## src/rtl/led_seq_pkg.sv

```systemverilog
// led_seq_pkg: shared FSM state type, mode encodings and gap counter width for the LED sequencer.
package led_seq_pkg;
    typedef enum logic [1:0] {IDLE, START, BREATHE, GAP} state_t;
    localparam logic MODE_FWD      = 1'b0;
    localparam logic MODE_PINGPONG = 1'b1;
    localparam int   GAP_W         = 8;
endpackage

```

## src/rtl/led_sequencer_gap_timer.sv

```systemverilog
// gap_timer: loadable down-counter that parks at zero; expired is high while the count is zero.
module gap_timer
    import led_seq_pkg::*;
(
    input  logic             clk,
    input  logic             rst,
    input  logic             load,
    input  logic [GAP_W-1:0] load_value,
    output logic [GAP_W-1:0] value,
    output logic             expired
);
    assign expired = value == '0;

    always_ff @(posedge clk or posedge rst) begin
        if (rst)
            value <= '0;
        else if (load)
            value <= load_value;
        else if (!expired)
            value <= value - GAP_W'(1);
    end
endmodule

```

## src/rtl/led_sequencer.sv

```systemverilog
// led_sequencer: walks one breath per LED (forward chase or ping-pong) with idle gaps between breaths.
// Define LED_SEQ_ACTIVE_LOW_EN for an active-low led bus (inactive = 1, reset value all ones).
module led_sequencer
    import led_seq_pkg::*;
#(
    parameter  int N_LEDS     = 8,
    parameter  int GAP_CYCLES = 16,
    localparam int IW         = N_LEDS > 1 ? $clog2(N_LEDS) : 1
) (
    input  logic              clk,
    input  logic              rst,
    input  logic              go,
    input  logic              stop,
    input  logic              mode,
    input  logic              loop_en,
    input  logic              pwm_in,
    input  logic              done_in,
    output logic              start_out,
    output logic [N_LEDS-1:0] led,
    output logic [IW-1:0]     led_idx,
    output logic              busy,
    output logic              seq_done
);
    localparam logic [IW-1:0]    IDX_MAX  = IW'(N_LEDS - 1);
    localparam logic [GAP_W-1:0] GAP_LOAD = GAP_W'(GAP_CYCLES > 0 ? GAP_CYCLES - 1 : 0);
`ifdef LED_SEQ_ACTIVE_LOW_EN
    localparam logic [N_LEDS-1:0] LED_OFF = '1;
`else
    localparam logic [N_LEDS-1:0] LED_OFF = '0;
`endif

    state_t           state, state_next;
    logic             dir_down, mode_q, last, move_up, done_ev, dir_next;
    logic             gap_load, gap_expired, unused_gap;
    logic [IW-1:0]    idx_next;
    logic [GAP_W-1:0] gap_value;

    gap_timer u_gap (
        .clk        (clk),
        .rst        (rst),
        .load       (gap_load),
        .load_value (GAP_LOAD),
        .value      (gap_value),
        .expired    (gap_expired)
    );

    assign unused_gap = ^gap_value;
    assign done_ev    = state == BREATHE && done_in && !stop;
    assign last       = N_LEDS == 1 || (mode_q == MODE_FWD ? led_idx == IDX_MAX : dir_down && led_idx == '0);
    // Ping-pong bounces off both ends so the end LEDs are never lit twice in a row.
    assign move_up    = mode_q == MODE_FWD || led_idx == '0 || (!dir_down && led_idx != IDX_MAX);
    assign idx_next   = (N_LEDS == 1 || (mode_q == MODE_FWD && last)) ? '0
                      : move_up ? led_idx + IW'(1) : led_idx - IW'(1);
    assign dir_next   = mode_q == MODE_PINGPONG && (!move_up || idx_next == IDX_MAX);
    assign gap_load   = state == BREATHE && state_next == GAP;

    always_ff @(posedge clk or posedge rst) begin
        if (rst)
            state <= IDLE;
        else
            state <= state_next;
    end

    always_ff @(posedge clk or posedge rst) begin
        if (rst) begin
            led_idx  <= '0;
            dir_down <= 1'b0;
            mode_q   <= MODE_FWD;
            seq_done <= 1'b0;
        end else begin
            seq_done <= done_ev && last;
            if (state == IDLE && go && !stop) begin
                led_idx  <= '0;
                dir_down <= 1'b0;
                mode_q   <= mode;
            end else if (done_ev && (!last || loop_en)) begin
                led_idx  <= idx_next;
                dir_down <= dir_next;
            end
        end
    end

    always_comb begin
        state_next = state;
        case (state)
            IDLE:    state_next = go ? START : IDLE;
            START:   state_next = BREATHE;
            BREATHE: if (done_in) state_next = (last && !loop_en) ? IDLE : (GAP_CYCLES == 0 ? START : GAP);
            GAP:     state_next = gap_expired ? START : GAP;
        endcase
        if (stop)
            state_next = IDLE;
    end

    always_comb begin
        start_out = state == START;
        busy      = state != IDLE;
        led       = LED_OFF ^ ((state == BREATHE && !stop) ? N_LEDS'(pwm_in) << led_idx : '0);
    end
endmodule
```

## config.mk

```make
export PLATFORM = ihp-sg13g2
export DESIGN_NAME = led_sequencer
export DESIGN_NICKNAME = d
export VERILOG_FILES = /design/src/rtl/led_seq_pkg.sv /design/src/rtl/led_sequencer_gap_timer.sv /design/src/rtl/led_sequencer.sv
export SDC_FILE = /design/constraint.sdc
export NUM_CORES = 1
export LEC_CHECK = 0
export BUFFER_PORTS_ARGS = -buffer_cell sg13g2_buf_2
export CORE_UTILIZATION = 50
export DETAILED_ROUTE_END_ITERATION = 10
export PLACE_DENSITY_LB_ADDON = 0.05
export SETUP_SLACK_MARGIN = 0.05
export SLEW_MARGIN = 20
export SYNTH_ARGS = -nofsm -noshare
export SYNTH_HDL_FRONTEND = slang
export SYNTH_HIERARCHICAL = 1
export SYNTH_SLANG_ARGS = --single-unit
```

## constraint.sdc

```tcl
create_clock -name clk -period 1.6 [get_ports clk]
set_clock_uncertainty 0.15 [all_clocks]
set_input_delay 0.16 -clock clk [delete_from_list [all_inputs] [get_ports clk]]
set_output_delay 0.16 -clock clk [all_outputs]
set_load 0.03 [all_outputs]
```

* Word-level counts from Yosys, hierarchy flattened
Index checks and enable logic that the tools add are counted.
Storage, ports and cells: flip-flop bits (word level) 16, bits of input ports 8, output and inout port bits 14, logic and storage cells 62
Operators by class: $add $sub $neg 3, equality and inequality tests 8, shift-type cells 1, mux-type cells 16, bitwise operators 1, reduce and logical (&&, ||, !) cells 27
Operators with widths (count):
- 2-to-1 mux 8 bit | 3
- logical AND 1 bit | 13
- 2-to-1 mux 3 bit | 4
- logical NOT 8 bit | 1
- 2-to-1 mux 2 bit | 4
- case mux 2 bit (4 select lines) | 1
- left shift 1 x 3 -> 8 bit | 1
- subtractor 8 x 1 -> 8 bit, second input constant | 1
- == test 2 bit, second input constant | 3
- == test 3 bit, second input constant | 2
- logical NOT 1 bit | 5
- logical OR 1 bit | 4
- 2-to-1 mux 1 bit | 4
- nonzero test 2 bit | 2
- adder 3 x 1 -> 3 bit, second input constant | 1
- logical NOT 3 bit | 1
- != test 3 bit, second input constant | 1
- subtractor 3 x 1 -> 3 bit, second input constant | 1
- == test 2 x 1 -> 1 bit, second input constant | 1
- logical NOT 2 bit | 1
- != test 2 bit, second input constant | 1
- inverter 1 bit | 1

* Logic depth before layout (Yosys ltp)
word-level depth 11, mapped depth 8, gate-level depth less buffers 7

* Cells and area by module
Netlist, hierarchy kept.
Modules (own cells, without submodules):
- led_sequencer | times used 1, cells each 79, area each 1155.7 µm², seq. area each 391.9 µm²
- gap_timer | times used 1, cells each 52, area each 820.0 µm², seq. area each 391.9 µm²

* Least setup slack after synthesis
OpenSTA, ideal clock, no wires.
kind register to register, start register led_idx[1], end register u_gap.value[3], library setup time 0.130 ns, arrival 1.236 ns, data required time 1.320 ns, slack 0.084 ns, stages on the path, launching flop included 9, path buffers 2, period minus slack after synthesis 1.516 ns, cell sequence dfrbpq_1 > buf_16 > nor3_2 > a22oi_1 > o21ai_1 > inv_1 > buf_1 > a21oi_1 > a22oi_1
Between the ends: cells in the longest elaborated chain, start to end 11, elaborated cells on any way between the ends 13, those cells by class eq/ne (3); mux (6); reduce/logical (4)
RTL lines:
- from (decl) | line led_sequencer.sv:20 | output logic [IW-1:0] led_idx,
- from (signal assigned) | line led_sequencer.sv:77 | led_idx <= idx_next;
- logical NOT 3 bit | line led_sequencer.sv:49 | assign last = N_LEDS == 1 || (mode_q == MODE_FWD ? led_idx == IDX_MAX : dir_down && led_idx == '0);
- logical AND 1 bit | line led_sequencer.sv:49
- 2-to-1 mux 1 bit (*) | line led_sequencer.sv:49
- logical AND 1 bit (*) | line led_sequencer.sv:88 | BREATHE: if (done_in) state_next = (last && !loop_en) ? IDLE : (GAP_CYCLES == 0 ? START : GAP);
- 2-to-1 mux 2 bit (*) (2 in series) | line led_sequencer.sv:88
- case mux 2 bit (4 select lines) (*) | line led_sequencer.sv:85 | case (state)
- 2-to-1 mux 2 bit (*) | line led_sequencer.sv:91 | if (stop)
- == test 2 bit (*) | line led_sequencer.sv:55 | assign gap_load = state == BREATHE && state_next == GAP;
- logical AND 1 bit (*) | line led_sequencer.sv:55
- via gap_load | line led_sequencer.sv:34 | logic gap_load, gap_expired, unused_gap;
- != test 2 bit (no line) or 2-to-1 mux 8 bit (tied branches)
- to (signal assigned) | line led_sequencer_gap_timer.sv:18 | value <= load_value;
- to (signal assigned) | line led_sequencer_gap_timer.sv:20 | value <= value - GAP_W'(1);
- to (decl) | line led_sequencer_gap_timer.sv:9 | output logic [GAP_W-1:0] value,
The timed path passes the listed nets; every way through them passes the cells marked *. A chain may end at the register's enable or synchronous reset.

* Worst setup path in the final report
start register led_idx[1], end register u_gap.value[5]
The elaborated chain is that of the path after synthesis.

==> impl_metrics.toml <==
[status]
status = "finished, final reports clean"

[routing]
top_layer_used = "Metal4"
first_iter_violations = 22
drt_pass1_iterations = 4
viasPerCell = 5.81
ant_nets = 0
wl_metal4_um = 56
drc_errors = 0
wl_per_cell_um = 21.3
metal3_length_mm = 1.58
wl_mm = 3.56
vias = 971
wl_metal2_mm = 1.92

[place]
place_hpwl_mm = 2.82
post-place-ws_ns = 0.235
finalWeightedCongestion = 0.473
portBuffers = 21
dp_cells = 162

[cts]
clkTransAtPathRegs_ns = 0.06
clk_path_buf_depth = 2
numCtsBuffers = 5
insertion_delay_ns = 0.19
cts_sinks = 16
hold_buffers = 0
cts_tree = "built"
cts_setup_buffers = 0
ctsResizeCount = 0
htreeDepth = 2
cts_root_buf = "buf_2"

[finish]
mostFrequentLayoutCells = "buf_2, dfrbpq_1, nor2_1, inv_1, nand2_1"
final_common_cell = "buf_2"
nFillCells = 227
diodes = 0
syn2layout_area_growth_pct = 11.4
finalNetCount = 177
drive_above_1_share = 0.216
stdcell_count = 167

[yosys]
ys_warn_count = 4
synth_flop_cell = "dfrbpq_1"
synth_cell_types = 35
syn_inst = 131
syn_area_um2 = 1980
seq_area_frac_synth = 0.397
yosys_register_bits = 16
syn_avg_cell_area_um2 = 15.1

[critical_path]
worstPathArrival_ns = 1.30
cpMaxStageDelayCell = "dfrbpq_1"
reg2reg_setup_slack_ns = 0.20
worst_setup_path_start_kind = "flop"
critPathMaxStageDelay_ns = 0.25
cp_cell_sequence = "and2_2, a22oi_1, o21ai_1, inv_1, buf_1, nor2b_1, o21ai_1, nand3_1"
crit_path_frequent_cell = "o21ai_1"
cp-end-kind = "flop"
cp.required_ns = 1.51
crit_type = "flop to flop"
critPathMaxFanout = 8

[die]
die_w_um = 97.9
core.rowCount = 16
core_um2 = 3770
initial_utilization = 0.524
dieHeight_um = 97.9
nWellTaps = 0
fp.dieArea_um2 = 9580
ioPinCount = 22

[sta]
setup_viol = 0
min_period_ns = 1.40
worstMarginPinSlew_ns = 0.253
tns_ns = 0
slew_violations = 0
fin_crit_sh = 0.874
fmax_ghz = 0.715
hold_violations = 0
drv_fanout = 0
rsz0062_at_grt = "false"
slew_headroom = 0.899
timing.final.ws_setup_ns = 0.202

[global_route]
grt_pass1_wl_mm = 6.00
grt_start_max_net_pins = 9
grt_pass1_vias = 1030
antenna_found_initial = 0
globalRouteTotalUtil = 0.0572
overflow = 0

[power]
p_leak_nw = 104
peakVddDrop_mv = 2.96
p_per_area_nw_per_um2 = 569

[min_path]
min_path_type = "primary input to flop"

[job]
cap_violations = 0
-- final timing paths --
path,startpoint,endpoint,cells past startpoint
setup / recovery,led_idx[1],u_gap/value[5],8
hold / removal,done_in,state[0],3
setup reg to reg,led_idx[1],u_gap/value[5],8
hold reg to reg,u_gap/value[7],u_gap/value[7],2
max in group asynchronous,rst,mode_q,2
min in group asynchronous,rst,u_gap/value[1],2
-- cells in the mapped netlist (2+ instances only) --
master	n	share of area
nand2b_1	4	0.018
nand3_1	4	0.018
nor2b_1	6	0.028
mux2_1	4	0.037
nand3b_1	3	0.019
a21oi_1	8	0.037
a21o_1	2	0.013
o21ai_1	9	0.041
or2_2	3	0.017
inv_1	10	0.028
nor2_1	15	0.055
dfrbpq_1	16	0.40
and2_1	4	0.018
nand2_1	10	0.037
buf_16	2	0.046
nand4_1	4	0.022
a22oi_1	3	0.016
nor4_1	4	0.022
or2_1	2	0.0092
a221oi_1	3	0.022
-- cell type report --
| class | count | area (um^2) | area share |
|---|---|---|---|
| Clock buffer | 5 | 45.4 | 0.0206 |
| Inverter | 10 | 54.4 | 0.0247 |
| Multi-Input combinational cell | 99 | 1010 | 0.459 |
| Sequential cell | 16 | 784 | 0.356 |
| Tie cell | 8 | 58.1 | 0.0264 |
| Timing Repair Buffer | 29 | 249 | 0.113 |
-- routing by layer --
metal,global-route usage,up-vias
Metal4,0,0
Metal3,0.0906,12
Metal1,-,531
Metal5,0,-
Metal2,0.145,428
-- power by group --
| group | total (W) | switching (W) | internal (W) |
|---|---|---|---|
| registers | 0.000783 | 0.0000873 | 0.000695 |
| clock network | 0.000147 | 0.0000854 | 0.0000618 |
| logic | 0.000323 | 0.000158 | 0.000165 |
| total | 0.00125 | 0.000330 | 0.000922 |
-- metrics by stage --
step	hold slack (ns)	utilization	total power, W	instance area (um^2)
2_1_floorplan	0.107	-	0.00105	2020
3_3_place_gp	0.174	0.571	0.00110	2160
3_5_place_dp	0.174	0.571	0.00111	2160
4_1_cts	0.0170	0.583	0.00126	2200
5_1_grt	0.0156	0.583	0.00133	2200
6_report	0.0224	0.583	0.00125	2200
-- sequential cells by signal, indices dropped and copies added (netlist names) --
signal / count
state: 2
dir_down: 1
seq_done: 1
u_gap/value: 8
led_idx: 3
mode_q: 1
-- critical path, delay by kind of cell (launching register included) --
kind                   cells  cell delay (ns)
AO/OA/AOI/OAI              3             0.32
buffers and inverters      2             0.28
AND/OR/NAND/NOR            3             0.28
flip-flops                 1             0.25
-- cell families after synthesis --
kind of cell,after synthesis,synth area share
buf+inv,14,0.0845
simple gates,68,0.328
compound gates,25,0.129
other cells,2,0.00735
mux,5,0.0468
xor+xnor,1,0.00735
flops,16,0.397
Note: power is estimated with default switching activity, not from simulation.
